<file path="config.mk">
export PLATFORM = asap7
export DESIGN_NAME = traffic_light_ctrl
export DESIGN_NICKNAME = d
export VERILOG_FILES = /design/src/rtl/traffic_pkg.sv /design/src/rtl/tick_gen.sv /design/src/rtl/traffic_light_ctrl.sv
export SDC_FILE = /design/constraint.sdc
export NUM_CORES = 1
export LEC_CHECK = 0
export BUFFER_PORTS_ARGS = -buffer_cell BUFx2_ASAP7_75t_R
export CAP_MARGIN = 20
export CORE_MARGIN = 2
export CORE_UTILIZATION = 30
export CORNER = BC
export DETAILED_ROUTE_END_ITERATION = 6
export PLACE_DENSITY = 0.59
export SYNTH_ARGS = -nofsm -noshare
export SYNTH_HDL_FRONTEND = slang
export SYNTH_SLANG_ARGS = --single-unit
</file>
<file path="constraint.sdc">
# times in ps, capacitances in fF
create_clock -name clk -period 220 [get_ports clk]
set_clock_uncertainty 10 [all_clocks]
set_input_delay 11 -clock clk [delete_from_list [all_inputs] [get_ports clk]]
set_output_delay 11 -clock clk [all_outputs]
set_load 2 [all_outputs]
</file>
<file path="src/rtl/traffic_pkg.sv">
`default_nettype none
// ============================================================================
//  Module      : traffic_pkg
//  Description : Shared types and constants for the traffic light controller:
//                the six-state phase enum, lamp encodings, the pedestrian
//                shortening value and small helper functions.
//  Revision    : 1.0 - initial release
// ============================================================================
package traffic_pkg;

    typedef enum logic [2:0] {
        ALL_RED_A = 3'd0,
        NS_GREEN  = 3'd1,
        NS_YELLOW = 3'd2,
        ALL_RED_B = 3'd3,
        EW_GREEN  = 3'd4,
        EW_YELLOW = 3'd5
    } state_t;

    // Lamp vectors are {red, yellow, green}
    localparam logic [2:0] LAMP_RED = 3'b100;
    localparam logic [2:0] LAMP_YEL = 3'b010;
    localparam logic [2:0] LAMP_GRN = 3'b001;

    // Remaining NS green seconds once a pedestrian request is pending
    localparam logic [3:0] PED_SHORT_T = 4'd3;

    // Largest value a single BCD digit can show
    localparam logic [3:0] BCD_MAX = 4'd9;

    // Fixed phase rotation; any unused encoding recovers to ALL_RED_A
    function automatic state_t next_state(input state_t s);
        case (s)
            ALL_RED_A: next_state = NS_GREEN;
            NS_GREEN:  next_state = NS_YELLOW;
            NS_YELLOW: next_state = ALL_RED_B;
            ALL_RED_B: next_state = EW_GREEN;
            EW_GREEN:  next_state = EW_YELLOW;
            EW_YELLOW: next_state = ALL_RED_A;
            default:   next_state = ALL_RED_A;
        endcase
    endfunction

    // Keeps an out-of-range start value from ever producing a non-BCD digit
    function automatic logic [3:0] clamp_bcd(input int unsigned v);
        clamp_bcd = (v > 32'd9) ? BCD_MAX : 4'(v);
    endfunction

endpackage
`default_nettype wire

</file>
<file path="src/rtl/tick_gen.sv">
`default_nettype none
// ============================================================================
//  Module      : tick_gen
//  Description : Free-running prescaler producing a one-clock tick every
//                TICK_DIV clocks. The tick is registered and asserted during
//                the cycle in which the counter holds TICK_DIV-1, so the first
//                tick is consumed on the TICK_DIV-th edge after reset release.
//  Ports       : clk   - system clock (rising edge)
//                reset - synchronous active-high reset
//                tick  - one-clock pulse per TICK_DIV clocks
//  Revision    : 1.0 - initial release
// ============================================================================
module tick_gen #(
    parameter int unsigned TICK_DIV = 100000000   // minimum 2
) (
    input  logic clk,
    input  logic reset,
    output logic tick
);

    localparam int unsigned          c_cnt_w   = $clog2(TICK_DIV);
    localparam logic [c_cnt_w-1:0]   c_cnt_max = c_cnt_w'(TICK_DIV - 1);
    // Tick is registered, so it is armed one count before the wrap
    localparam logic [c_cnt_w-1:0]   c_cnt_pre = c_cnt_w'(TICK_DIV - 2);
    localparam logic [c_cnt_w-1:0]   c_cnt_one = c_cnt_w'(1);

    logic [c_cnt_w-1:0] r_cnt;
    logic               r_tick;

    always_ff @(posedge clk) begin
        if (reset) begin
            r_cnt  <= '0;
            r_tick <= 1'b0;
        end else begin
            r_tick <= (r_cnt == c_cnt_pre);
            r_cnt  <= (r_cnt == c_cnt_max) ? '0 : (r_cnt + c_cnt_one);
        end
    end

    assign tick = r_tick;

endmodule
`default_nettype wire

</file>
<file path="src/rtl/traffic_light_ctrl.sv">
`default_nettype none
// ============================================================================
//  Module      : traffic_light_ctrl
//  Description : Two-way intersection controller. Cycles ALL_RED_A, NS_GREEN,
//                NS_YELLOW, ALL_RED_B, EW_GREEN, EW_YELLOW with a BCD seconds
//                countdown; a latched pedestrian request shortens the NS green
//                phase to PED_SHORT_T remaining seconds.
//  Ports       : clk       - system clock (rising edge)
//                reset     - synchronous active-high reset
//                ped_req   - pedestrian request, single-cycle pulse suffices
//                ns_lights - north-south lamps {red, yellow, green}, registered
//                ew_lights - east-west lamps {red, yellow, green}, registered
//                count_bcd - remaining seconds, BCD digit 0..9, registered
//                ped_wait  - high while a pedestrian request is latched
//  Revision    : 1.0 - initial release
// ============================================================================
module traffic_light_ctrl
    import traffic_pkg::*;
#(
    parameter int unsigned TICK_DIV = 100000000,
    parameter int unsigned GREEN_T  = 9,
    parameter int unsigned YELLOW_T = 3,
    parameter int unsigned RED_T    = 1
) (
    input  logic       clk,
    input  logic       reset,
    input  logic       ped_req,
    output logic [2:0] ns_lights,
    output logic [2:0] ew_lights,
    output logic [3:0] count_bcd,
    output logic       ped_wait
);

    localparam logic [3:0] c_green_start  = clamp_bcd(GREEN_T);
    localparam logic [3:0] c_yellow_start = clamp_bcd(YELLOW_T);
    localparam logic [3:0] c_red_start    = clamp_bcd(RED_T);

    function automatic logic [3:0] start_of(input state_t s);
        case (s)
            NS_GREEN, EW_GREEN:   start_of = c_green_start;
            NS_YELLOW, EW_YELLOW: start_of = c_yellow_start;
            default:              start_of = c_red_start;
        endcase
    endfunction

    logic       w_tick;

    state_t     r_state;
    logic [3:0] r_count;
    logic       r_ped;
    logic [2:0] r_ns;
    logic [2:0] r_ew;

    state_t     w_state_nxt;
    logic [3:0] w_count_nxt;
    logic       w_ped_nxt;
    logic       w_enter_yel;
    logic [2:0] w_ns_nxt;
    logic [2:0] w_ew_nxt;

    tick_gen #(
        .TICK_DIV (TICK_DIV)
    ) u_tick_gen (
        .clk   (clk),
        .reset (reset),
        .tick  (w_tick)
    );

    // State register: phase, countdown, pedestrian latch and lamp registers
    always_ff @(posedge clk) begin
        if (reset) begin
            r_state <= ALL_RED_A;
            r_count <= c_red_start;
            r_ped   <= 1'b0;
            r_ns    <= LAMP_RED;
            r_ew    <= LAMP_RED;
        end else begin
            r_state <= w_state_nxt;
            r_count <= w_count_nxt;
            r_ped   <= w_ped_nxt;
            r_ns    <= w_ns_nxt;
            r_ew    <= w_ew_nxt;
        end
    end

    // Next-state and countdown logic; everything only moves on a tick
    always_comb begin
        w_state_nxt = r_state;
        w_count_nxt = r_count;
        if (w_tick) begin
            if (r_count == 4'd0) begin
                w_state_nxt = next_state(r_state);
                w_count_nxt = start_of(w_state_nxt);
            end else if ((r_state == NS_GREEN) && r_ped && (r_count > PED_SHORT_T)) begin
                w_count_nxt = PED_SHORT_T;
            end else begin
                w_count_nxt = r_count - 4'd1;
            end
        end

        // Leaving NS green serves the request; a request arriving on that
        // same edge is deliberately dropped
        w_enter_yel = w_tick && (r_state == NS_GREEN) && (r_count == 4'd0);
        w_ped_nxt   = w_enter_yel ? 1'b0 : (r_ped | ped_req);
    end

    // Lamp decode from the upcoming state so lamps change on the same edge
    // as the state and are themselves registered
    always_comb begin
        w_ns_nxt = LAMP_RED;
        w_ew_nxt = LAMP_RED;
        case (w_state_nxt)
            NS_GREEN:  w_ns_nxt = LAMP_GRN;
            NS_YELLOW: w_ns_nxt = LAMP_YEL;
            EW_GREEN:  w_ew_nxt = LAMP_GRN;
            EW_YELLOW: w_ew_nxt = LAMP_YEL;
            default: begin
                w_ns_nxt = LAMP_RED;
                w_ew_nxt = LAMP_RED;
            end
        endcase
    end

    assign ns_lights = r_ns;
    assign ew_lights = r_ew;
    assign count_bcd = r_count;
    assign ped_wait  = r_ped;

endmodule
`default_nettype wire

</file>
## Word-level counts from Yosys, hierarchy flattened

Index checks and enable logic that the tools add are counted.

- Bits in registers: 42
- Input port bits: 3
- Output and inout bits: 11
- Logic and storage cells: 45

- Add/sub/neg operators: 2
- Magnitude comparators: 1
- Eq/ne operators: 14
- Muxes and demuxes: 10
- Bitwise gates (word level): 1
- Reduce and logical (&&, ||, !) cells: 10

Operators with widths:

| kind | count |
|---|---|
| == test 27 bit (second input constant) | 2 |
| adder 27 x 1 -> 27 bit (second input constant) | 1 |
| == test 3 bit (second input constant) | 5 |
| case mux 3 bit (5 select lines) | 1 |
| == test 3 x 2 -> 1 bit (second input constant) | 4 |
| 2-to-1 mux 3 bit | 4 |
| case mux 3 bit (2 select lines) | 2 |
| == test 3 x 1 -> 1 bit (second input constant) | 3 |
| 2-to-1 mux 4 bit | 2 |
| case mux 4 bit (2 select lines) | 1 |
| OR reduction 2 bit | 4 |
| greater-than comparator 4 x 2 -> 1 bit (second input constant) | 1 |
| logical AND 1 bit | 4 |
| zero test 4 bit | 1 |
| subtractor 4 x 1 -> 4 bit (second input constant) | 1 |
| zero test 3 bit | 1 |
| OR 1 bit | 1 |

## Logic depth before layout (Yosys ltp)

Gate-level depths: netlist of the first run.

- Word-level depth: 8
- Mapped depth: 8
- Depth with buffers taken out: 5

## Modules after synthesis

A second synthesis of the first run with hierarchy kept.

- Cells, all modules: 216
- Area, all modules: 28.956 µm²

Modules (own cells, without submodules):

| module | times used | cells each | area an instance (µm²) | sequential area each (µm²) |
|---|---|---|---|---|
| tick_gen | 1 | 134 | 18.385 | 8.165 |
| traffic_light_ctrl | 1 | 82 | 10.570 | 4.082 |

## Worst setup path before layout of the first run

Ideal clock, no wire load.

- Path type: register -> register
- Start point: reg u_tick_gen.r_cnt[1]
- End point: reg u_tick_gen.r_cnt[22]
- Library setup time: 14.9 ps
- Arrival time: 211.4 ps
- Data required time: 195.1 ps
- Slack: -16.4 ps
- Cell stages (with the launch flop): 8
- Path buffers: 2
- Period minus slack after synthesis: 236.4 ps
- Path through: DFFHQNx1 > OR5x1 > BUFx3 > OR4x1 > BUFx6f > OR4x2 > XOR2x2 > AND2x4

- Word-level cells in the longest chain between the ends: 2
- Elaborated cells on any way between the ends: 3
- Classes of those cells: add/sub: 1; eq/ne: 1; reduce/logical: 1

RTL lines:

| element | RTL line | text |
|---|---|---|
| from (decl) | tick_gen.sv:27 | `logic [c_cnt_w-1:0] r_cnt;` |
| from (signal assigned) | tick_gen.sv:36 | `r_cnt <= (r_cnt == c_cnt_max) ? '0 : (r_cnt + c_cnt_one);` |
| branches (longest 2 deep; another with adder 27 x 1 -> 27 bit) | n/a |  |

Several ways; the timed one is not identified.
A chain may end at the register's enable or synchronous reset.

## Final worst setup path of the first run

- Start point: reg u_tick_gen.r_cnt[9]
- End point: reg u_tick_gen.r_cnt[26]

Same word-level chain as after synthesis.

==> results of run 1 <==
[layout make-up]
type | count | area, um^2 | share of cell area [%]
multi-input combinational | 137 | 14.4 | 42.2
sequential | 42 | 12.2 | 35.9
tap | 70 | 2.04 | 5.99
inverter | 20 | 0.875 | 2.57
clock buffer | 7 | 0.831 | 2.44
timing repair buffer | 44 | 3.70 | 10.9
[flip-flops by register name, indices dropped and copies added (netlist names)]
register          flops
ns_lights             3
ped_wait              1
r_state               3
ew_lights             3
u_tick_gen.tick       1
count_bcd             4
u_tick_gen.r_cnt     27
[power by group through the flow]
| stage | logic, W | registers [W] | clock network, W |
|---|---|---|---|
| global route | 0.0000214 | 0.000290 | 0.000193 |
| floorplan | 0.0000117 | 0.000302 | 0 |
| CTS | 0.0000204 | 0.000289 | 0.000186 |
| finish | 0.0000201 | 0.000289 | 0.000182 |
| detailed placement | 0.0000183 | 0.000301 | 0 |
| global placement | 0.0000184 | 0.000301 | 0 |
[metal layers]
layer	wire [um]	GRT usage (%)	share of wire, %	up-vias
M1	-	-	-	807
M2	227	7.80	49	1000
M3	208	5.53	45	57
M4	20	0.800	4.3	10
M5	10	1.13	2.1	0
M6	0	0	0	0
M7	0	0	0	-
[worst min-delay path, delay by kind of cell]
kind | cells | cell delay (ps)
AO/OA/AOI/OAI | 1 | 21
buffers and inverters | 3 | 35
[worst max-delay path by stage]
| stage | to | slack (ps) |
|---|---|---|
| after floorplan | u_tick_gen.r_cnt[22]$_SDFF_PP0_ | -16 |
| after global placement | u_tick_gen.r_cnt[26]$_SDFF_PP0_ | 3 |
| after detailed placement | u_tick_gen.r_cnt[26]$_SDFF_PP0_ | 0.2 |
| after CTS | u_tick_gen.r_cnt[26]$_SDFF_PP0_ | 2 |
| after global routing | u_tick_gen.r_cnt[26]$_SDFF_PP0_ | -1 |
| final | u_tick_gen.r_cnt[26]$_SDFF_PP0_ | 4 |
[Yosys cell counts, drive strengths merged, types with 4 or more instances]
| cell | number | area share, % |
|---|---|---|
| NAND2 | 17 | 5.2 |
| AND4 | 4 | 1.4 |
| XOR2 | 7 | 3.9 |
| OR3 | 11 | 3.7 |
| OR4 | 11 | 4.0 |
| AND3 | 22 | 6.8 |
| BUF | 14 | 4.1 |
| AOI21 | 4 | 1.6 |
| XNOR2 | 4 | 2.3 |
| DFFHQN | 42 | 43 |
| OR5 | 7 | 2.8 |
| OAI21 | 7 | 2.8 |
| AND2 | 15 | 5.0 |
| INV | 20 | 3.1 |
| AO21 | 8 | 2.4 |
| OA21 | 4 | 1.4 |
[logic make-up after synthesis]
group / after synthesis
flip-flops: 42
AND/OR/NAND/NOR: 98
AO/OA/AOI/OAI: 28
buffers and inverters: 34
XOR/XNOR: 11
[through the flow]
| step | area [um^2] | setup slack, ps | power [W] | utilization [%] |
|---|---|---|---|---|
| detailed placement | 32.8 | 0.163 | 0.000319 | 35.7 |
| floorplan | 28.7 | -16.2 | 0.000314 | - |
| global route | 34.1 | -0.978 | 0.000504 | 37.1 |
| CTS | 34.0 | 1.94 | 0.000496 | 37.0 |
| finish | 34.1 | 3.54 | 0.000492 | 37.1 |
| global placement | 32.8 | 2.60 | 0.000319 | 35.7 |
[timing repair]
| item | CTS | global route |
|---|---|---|
| hold endpoints to repair | 7 | 0 |
| hold buffers | 5 | 0 |
| endpoints found under the setup margin | 0 | 1 |
| setup buffers | 0 | 1 |
==> results by group, run 1 <==
Run status
  – Outcome: finished clean

Hold path
  – Startpoint of the worst hold path: ped_req
  – Hold Path Cell Cnt: 4
  – WHS Endpoint: ped_wait$_SDFF_PP0_
  – Hold WC Path Type: input port to flop

Setup path
  – Crit path from: u_tick_gen.r_cnt[9]$_SDFF_PP0_
  – Crit path cell chain: OR5x1 > OR4x1 > BUFx6f > OR5x1 > XNOR2x1 > AND2x4
  – CP Buf/Inv Count: 1
  – Critical Path Sink Type: flop
  – Worst R2R End: u_tick_gen.r_cnt[26]$_SDFF_PP0_
  – CP max FO: 6
  – Crit-path slowest cell: DFFHQNx1
  – Startpoint types: flop
  – WP data arrival: approximately 240 ps
  – Top delay family on crit path: simple AND/OR/NAND/NOR gates
  – CP Class: flop to flop
  – Most used cell, CP: OR5x1
  – Max stage delay on crit path: roughly 41 ps
  – R2R cell count: 6
  – R2r setup slk: 4 ps
  – CP Depth: 6
  – RR Startpoint: u_tick_gen.r_cnt[9]$_SDFF_PP0_
  – CP Data Required Time: 243 ps

STA
  – Minimum clock period: between 200 and 250 ps
  – Fmax: approximately 4.6 GHz
  – Final hold violations: 0
  – Sum Neg Setup Slack: 0 ps
  – RSZ-0062 raised after global routing: true
  – Final max-slew violation count: 0
  – Final setup viols: 0
  – Worst-Margin Slew: around 69 ps
  – Tcrit/Tclk final: between 90% and 100%
  – Relative slew margins: 78.4%
  – Min Hold Slack: ~3.7 ps

Die
  – Core ar.: slightly above 90 um^2
  – Height of the die: approximately 14 um
  – Core Rows: 35
  – Starting Density: 31.2%
  – IO Count: 14
  – Die Wd: 13.8 um
  – Die Area: roughly 190 um^2

Synthesis
  – Compound-Gate Fraction of Synth Area: 10.5%
  – Syn_nets: between 200 and 250
  – XOR/XNOR share of the synthesized area: about 6.2%
  – FFs w/ async S/R, synth: 0%
  – Yosys cell types: 33
  – Post-synthesis sequential area ratio: a little over two fifths
  – Synthesis Warnings: 1
  – Simple-gate portion of the synthesized area: around 33%
  – Mapped Avg Cell Area: between 0.1 and 0.15 um^2
  – Largest family of logic cells by synthesized area: simple AND/OR/NAND/NOR gates
  – Adder-cell share of the synthesized area: 0%
  – Flops & latches, synth: 42
  – Top_reg_cell synth: DFFHQNx1
  – Gate Count Post-Synth: 213
  – Netlist Area Pre-Place: 28.7 um^2

Power
  – Sequential Power Share: between 50% and 60%
  – Power per Cell Area: roughly 14000 nW/um^2
  – Internal power: between 0.0003 and 0.0004 W
  – Switching power: 0.000102 W
  – Combinational share of power: roughly 4%
  – Peak VDD IR: between 3000 and 4000 uV
  – Clock share of power: between 30% and 40%
  – Switch share: 20.7%
  – Leak pwr: ~23 nW

Drt
  – Number of DRC markers in iteration 0: 42
  – Routed wire length: approximately 470 um
  – Drt drc: 0
  – Via/cell ratio: roughly 5.9
  – Post-DRT Antenna Nets: 0
  – Drt wl/cell: around 1.5 um
  – Vias after detailed routing: 1874
  – DRT Pass-1 Iters: 2

Clocking
  – Clock buffer count from CTS: 5
  – # clock sinks: 42
  – Worst skew pair latency: 39 ps
  – Post-CTS sizing: 0
  – Root buffer cell: BUFx2
  – CTS tree: built
  – Clock transition at path regs: 26 ps
  – Clock buffer depth: 2
  – Htree depth: 2

Global route
  – Vias in the first global route: 1815
  – First-pass GRT wire length: 807 um
  – Gr ovfl total: 0
  – Pin count of the biggest net entering global routing: 22
  – All-Layer GR Usage: roughly 3.1%

Cells and area
  – Commonest cells after routing, fill and taps aside: DFFHQNx1, BUFx3, BUFx2, INVx1, AND3x1
  – Fill cells: about 450
  – Final-stage net count: 253
  – Commonest non-fill, non-tap cell in the layout: DFFHQNx1
  – Post-route insts no fill: 320
  – Share of cells above drive strength 1: a little under two fifths
  – Area delta synth->final: 18.8%
  – Ant diodes: 0

Placed design
  – Port buffer count: 13
  – Inst Count DP: 307
  – Dpl hpwl: roughly 350 um
  – Final Wtd Congestion: 0.539

Job
  – Max-cap viol count: 0
Note: power is estimated with default switching activity, not from simulation.
==> run 2, diff against run 1 <==
--- a/config.mk
+++ b/config.mk
@@ -8,10 +8,11 @@
 export BUFFER_PORTS_ARGS = -buffer_cell BUFx2_ASAP7_75t_R
 export CAP_MARGIN = 20
 export CORE_MARGIN = 2
-export CORE_UTILIZATION = 30
+export CORE_UTILIZATION = 48
 export CORNER = BC
 export DETAILED_ROUTE_END_ITERATION = 6
-export PLACE_DENSITY = 0.59
+export PLACE_DENSITY = 0.8
+export SETUP_SLACK_MARGIN = 5.0
 export SYNTH_ARGS = -nofsm -noshare
 export SYNTH_HDL_FRONTEND = slang
 export SYNTH_SLANG_ARGS = --single-unit
==> run 2 against run 1 <==
First-iteration DRC count rose by 57%. Hold slack got worse by 0.16 ps. Maximum frequency is 2.1% higher. Routed wire length shrank 5.8%. Critical path depth unchanged. Total power down 11%. Clock-buffer cell count unchanged. Combinational power is 2% lower. Core utilization up 21 points.
==> results by group, run 2 (same netlist as run 1, synthesis figures left out) <==
Placed design
  – Port buffer count: 13
  – Dpl hpwl: 323 um
  – Worst Setup Slack post-DPL: ~1.3 ps
  – Final Wtd Congestion: roughly 0.57

STA
  – Final max-slew violation count: 0
  – Final hold violations: 0
  – Sum Neg Setup Slack: 0 ps
  – Relative slew margins: between 70 and 80%
  – Worst-Margin Slew: between 60 and 70 ps
  – Min Hold Slack: between 3 and 4 ps
  – Fmax: roughly 4.7 GHz
  – Slack of the critical path: approximately 8 ps
  – Tcrit/Tclk final: approximately 96%
  – Minimum clock period: approximately 210 ps
  – Final setup viols: 0
  – RSZ-0062 raised after global routing: true

Drt
  – Drt wl/cell: about 1.4 um
  – DR top layer: M5
  – M4 WL post-DR: 20 um
  – M2 WL: 195 um
  – DRT Pass-1 Iters: 3
  – Vias after detailed routing: 1913
  – Number of DRC markers in iteration 0: 66
  – Routed wire length: 439 um
  – Wire length on M3: between 200 and 250 um
  – Via/cell ratio: a little over 6
  – Drt drc: 0
  – Post-DRT Antenna Nets: 0

Die
  – Starting Density: roughly half
  – Die Wd: about 12 um
  – Core ar.: 58.0 um^2
  – Core Rows: 28
  – Die Area: between 100 and 150 um^2
  – Height of the die: ~12 um
  – IO Count: 14

Setup path
  – Crit-path slowest cell: DFFHQNx1
  – CP Class: flop to flop
  – CP max FO: 7
  – CP Data Required Time: around 240 ps
  – Startpoint types: flop
  – Crit path cell chain: OR5x1 > OR4x2 > BUFx6f > OR3x4 > NAND2x1 > AND3x1
  – WP data arrival: about 230 ps
  – Critical Path Sink Type: flop
  – Max stage delay on crit path: between 40 and 50 ps

Cells and area
  – Largest Register: u_tick_gen.r_cnt
  – Ant diodes: 0
  – Area delta synth->final: 17.0%
  – Commonest cells after routing, fill and taps aside: DFFHQNx1, BUFx3, BUFx2, INVx1, AND3x1
  – Final-stage net count: around 260
  – Commonest non-fill, non-tap cell in the layout: DFFHQNx1
  – Max reg flops: 27
  – Share of cells above drive strength 1: 38.3%
  – Fill cells: 287

Global route
  – Vias in the first global route: 1785
  – All-Layer GR Usage: ~4.1%
  – First-pass GRT wire length: around 760 um
  – Gr ovfl total: 0
  – Pin count of the biggest net entering global routing: 22

Hold path
  – Hold WC Path Type: input port to flop

Power
  – Power per Cell Area: between 10000 and 15000 nW/um^2
  – Peak VDD IR: just over 3000 uV
  – Leak pwr: around 23 nW

Clocking
  – Clock transition at path regs: roughly 27 ps
  – CTS tree: built
  – Clock buffer depth: 2
  – Root buffer cell: BUFx2
  – Worst skew pair latency: approximately 40 ps
  – Htree depth: 2
  – Clock buffer count from CTS: 5
  – # clock sinks: 42

Job
  – Max-cap viol count: 0

Run status
  – Outcome: finished clean
==> run 2: per-layer routing <==
metal	up-vias	track usage, %
M1	813	-
M2	1016	9.44
M3	71	7.77
M4	13	1.11
M5	0	1.53
M6	0	0
M7	-	0
==> run 2: path summary, 6_finish.rpt <==
| kind | from | endpoint | slack [ps] | cells past startpoint |
|---|---|---|---|---|
| setup / recovery | u_tick_gen.r_cnt[9]$_SDFF_PP0_ | u_tick_gen.r_cnt[19]$_SDFF_PP0_ | 8 | 6 |
| hold / removal | ped_req | ped_wait$_SDFF_PP0_ | 4 | 4 |
| setup reg to reg | u_tick_gen.r_cnt[9]$_SDFF_PP0_ | u_tick_gen.r_cnt[19]$_SDFF_PP0_ | 8 | 6 |
| hold reg to reg | u_tick_gen.r_cnt[16]$_SDFF_PP0_ | u_tick_gen.r_cnt[16]$_SDFF_PP0_ | 36 | 2 |
==> run 2: per-stage QoR <==
stage	util [%]	power [W]	cell area [um^2]	instances
floorplan	-	0.000314	28.7	213
CTS	57.5	0.000440	33.3	307
finish	57.9	0.000438	33.5	309
global placement	55.8	0.000318	32.4	294
detailed placement	55.8	0.000319	32.4	294
global route	57.9	0.000449	33.5	309
==> run 2: area by class of cell <==
| class | count | area, um^2 | area share, % |
|---|---|---|---|
| well taps | 56 | 1.63 | 4.87 |
| inverters | 20 | 0.875 | 2.61 |
| repair buffers | 47 | 3.89 | 11.6 |
| flip-flops and latches | 42 | 12.2 | 36.5 |
| multi-input cells | 137 | 14.4 | 42.9 |
| clock buffers | 7 | 0.510 | 1.52 |
==> run 2: repair_timing <==
| item | 4_1_cts | 5_1_grt |
|---|---|---|
| pin swaps | 0 | 3 |
| endpoints found under the hold margin | 7 | 0 |
| setup endpoints to repair | 1 | 2 |
| resized for setup | 1 | 1 |
| setup buffers | 0 | 2 |
| hold buffers | 6 | 0 |
==> run 2: power breakdown <==
group	total (W)	internal [W]	leakage, nW	switching [W]
clock network	0.000130	0.0000424	0.304	0.0000872
registers	0.000289	0.000288	6.79	0.00000115
logic	0.0000196	0.00000916	16.2	0.0000104
==> run 2: critical path: cells and delay by family, from the launching register on <==
family / cells / cell delay (ps)
simple gates: 5 / 135
flops: 1 / 41
buf+inv: 1 / 17
==> run 3, diff against run 2 <==
--- a/config.mk
+++ b/config.mk
@@ -12,6 +12,7 @@
 export CORNER = BC
 export DETAILED_ROUTE_END_ITERATION = 6
 export PLACE_DENSITY = 0.8
+export REMOVE_ABC_BUFFERS = 1
 export SETUP_SLACK_MARGIN = 5.0
 export SYNTH_ARGS = -nofsm -noshare
 export SYNTH_HDL_FRONTEND = slang
==> run 3 against run 2 <==
Cell area is 3.3% higher. Register-to-register slack hardly changed. Die area stayed put. Global-route usage is 0.17 points higher. Critical path type unchanged. Hold slack worse by 2.5 ps. Core utilization is 1.9 points higher. Combinational power is 3% higher. Worst setup slack better by 1.1 ps.
==> results by group, run 3 (same netlist as run 1, synthesis figures left out) <==
Run status
  – Outcome: finished clean

Cells and area
  – Max reg flops: 27
  – Largest Register: u_tick_gen.r_cnt
  – Share of cells above drive strength 1: about two fifths
  – Fill cells: ~290
  – Ant diodes: 0
  – Final-stage net count: between 200 and 300
  – Util after Layout: about 60%
  – Area delta synth->final: 20.8%
  – Final instance area: around 35 um^2
  – Commonest non-fill, non-tap cell in the layout: DFFHQNx1
  – Commonest cells after routing, fill and taps aside: DFFHQNx1, BUFx3, BUFx2, INVx1, AND3x1

Clocking
  – Worst skew pair latency: about 41 ps
  – CTS tree: built
  – Root buffer cell: BUFx2
  – # clock sinks: 42
  – Clock buffer depth: 2
  – Htree depth: 2
  – Clock buffer count from CTS: 5
  – Clock transition at path regs: around 31 ps

Setup path
  – CP Data Required Time: roughly 240 ps
  – Startpoint types: flop
  – WP data arrival: approximately 230 ps
  – Crit path cell chain: OR5x1 > OR4x1 > BUFx2 > OR4x1 > NAND2x1 > AND3x1
  – Critical Path Sink Type: flop
  – R2r setup slk: a little over 9 ps
  – Worst R2R End: u_tick_gen.r_cnt[25]$_SDFF_PP0_
  – CP Class: flop to flop
  – CP Buf/Inv Count: 1
  – Crit-path slowest cell: DFFHQNx1
  – Max stage delay on crit path: ~42 ps
  – Top delay family on crit path: simple AND/OR/NAND/NOR gates
  – CP max FO: 4
  – Most used cell, CP: OR4x1
  – R2R cell count: 6
  – RR Startpoint: u_tick_gen.r_cnt[3]$_SDFF_PP0_

STA
  – Minimum clock period: about 210 ps
  – Fmax: about 4.7 GHz
  – Worst-Margin Slew: 70.2 ps
  – Final max-slew violation count: 0
  – Tcrit/Tclk final: between 90% and 100%
  – Slack of the critical path: slightly above 9 ps
  – Relative slew margins: approximately 78%
  – Final setup viols: 0
  – Final hold violations: 0
  – RSZ-0062 raised after global routing: true

Die
  – Die Area: between 100 and 150 um^2
  – Core Rows: 28
  – Core ar.: a little under 60 um^2
  – Starting Density: 49.5%
  – Height of the die: 11.7 um
  – Die Wd: 11.7 um
  – IO Count: 14

Hold path
  – Hold Path Cell Cnt: 4
  – WHS Endpoint: ped_wait$_SDFF_PP0_
  – Hold WC Path Type: input port to flop
  – Startpoint of the worst hold path: ped_req

Placed design
  – Placed instance area: between 30 and 40 um^2
  – Worst Setup Slack post-DPL: around 4.6 ps
  – Port buffer count: 13
  – Final Wtd Congestion: roughly 0.56
  – Dpl hpwl: 340 um

Drt
  – Routed wire length: 467 um
  – Post-DRT Antenna Nets: 0
  – Vias after detailed routing: approximately 1900
  – Drt wl/cell: 1.50 um
  – Drt drc: 0
  – Via/cell ratio: about 6.2
  – Number of DRC markers in iteration 0: 31
  – DRT Pass-1 Iters: 2

Global route
  – Pin count of the biggest net entering global routing: 16
  – Gr ovfl total: 0
  – All-Layer GR Usage: under 10%
  – Vias in the first global route: approximately 1800
  – First-pass GRT wire length: ~780 um

Job
  – Max-cap viol count: 0

Power
  – Pwr Total: 0.000567 W
  – Peak VDD IR: about 5200 uV
  – Leak pwr: 24.6 nW
  – Power per Cell Area: approximately 16000 nW/um^2
[run 3: cell types whose count changed in the layout (fill, tap and decap cells not counted), sizes merged]
| cell | change |
|---|---|
| INV | +1 |
| BUF | +2 |
[run 3: worst reg2reg max path, stage by stage (launching register included)]
cell and delay, ps:
DFFHQNx1 42, OR5x1 37, OR4x1 32, BUFx2 21
OR4x1 32, NAND2x1 10, AND3x1 18
[run 3: worst max-delay path by stage]
| stage | startpoint | end | depth (start not counted) |
|---|---|---|---|
| 6_report | u_tick_gen.r_cnt[3]$_SDFF_PP0_ | u_tick_gen.r_cnt[25]$_SDFF_PP0_ | 6 |
| 5_1_grt | u_tick_gen.r_cnt[4]$_SDFF_PP0_ | u_tick_gen.r_cnt[25]$_SDFF_PP0_ | 6 |
| 4_1_cts | u_tick_gen.r_cnt[9]$_SDFF_PP0_ | u_tick_gen.r_cnt[24]$_SDFF_PP0_ | 6 |
| 3_5_place_dp | u_tick_gen.r_cnt[9]$_SDFF_PP0_ | u_tick_gen.r_cnt[24]$_SDFF_PP0_ | 6 |
| 3_3_place_gp | u_tick_gen.r_cnt[9]$_SDFF_PP0_ | u_tick_gen.r_cnt[24]$_SDFF_PP0_ | 6 |
| 2_1_floorplan | u_tick_gen.r_cnt[1]$_SDFF_PP0_ | u_tick_gen.r_cnt[22]$_SDFF_PP0_ | 5 |
[run 3: repair_timing]
item / CTS / global route
hold endpoints to repair: 12 / 0
pin swaps: 1 / 4
setup buffers: 0 / 2
cloned: 0 / 1
resized for setup: 0 / 1
setup endpoints to repair: 1 / 7
hold buffers: 6 / 0
[run 3: routing by layer]
| layer | wire [um] | GRT usage [%] | vias to the layer above |
|---|---|---|---|
| M2 | 184 | 9.47 | 1015 |
| M4 | 30 | 0.993 | 18 |
| M1 | - | - | 818 |
| M6 | 0 | 0 | 0 |
| M3 | 235 | 8.44 | 95 |
| M7 | 0 | 0 | - |
| M5 | 16 | 1.71 | 0 |
[run 3: area by class of cell]
type                            instances  area [um^2]  area share, %
Clock buffer                            7         1.24           3.58
Clock inverter                          1       0.0729          0.210
Inverter                               20        0.875           2.53
Multi-Input combinational cell        137         14.5           41.8
Sequential cell                        42         12.2           35.4
Tap cell                               56         1.63           4.71
Timing Repair Buffer                   49         4.11           11.9
[run 3: power by group]
part           switching, W   total, W  internal, W
sequential       0.00000122   0.000290     0.000288
clock              0.000103   0.000257     0.000155
combinational     0.0000105  0.0000201   0.00000954
total              0.000114   0.000567     0.000452
[run 3: stage by stage]
stage               TNS, ps  cells  hold WS [ps]
floorplan              -103    199         -4.27
global placement          0    295          19.7
detailed placement        0    295          20.0
CTS                       0    309          1.79
global route              0    312         0.335
finish                    0    312          1.09
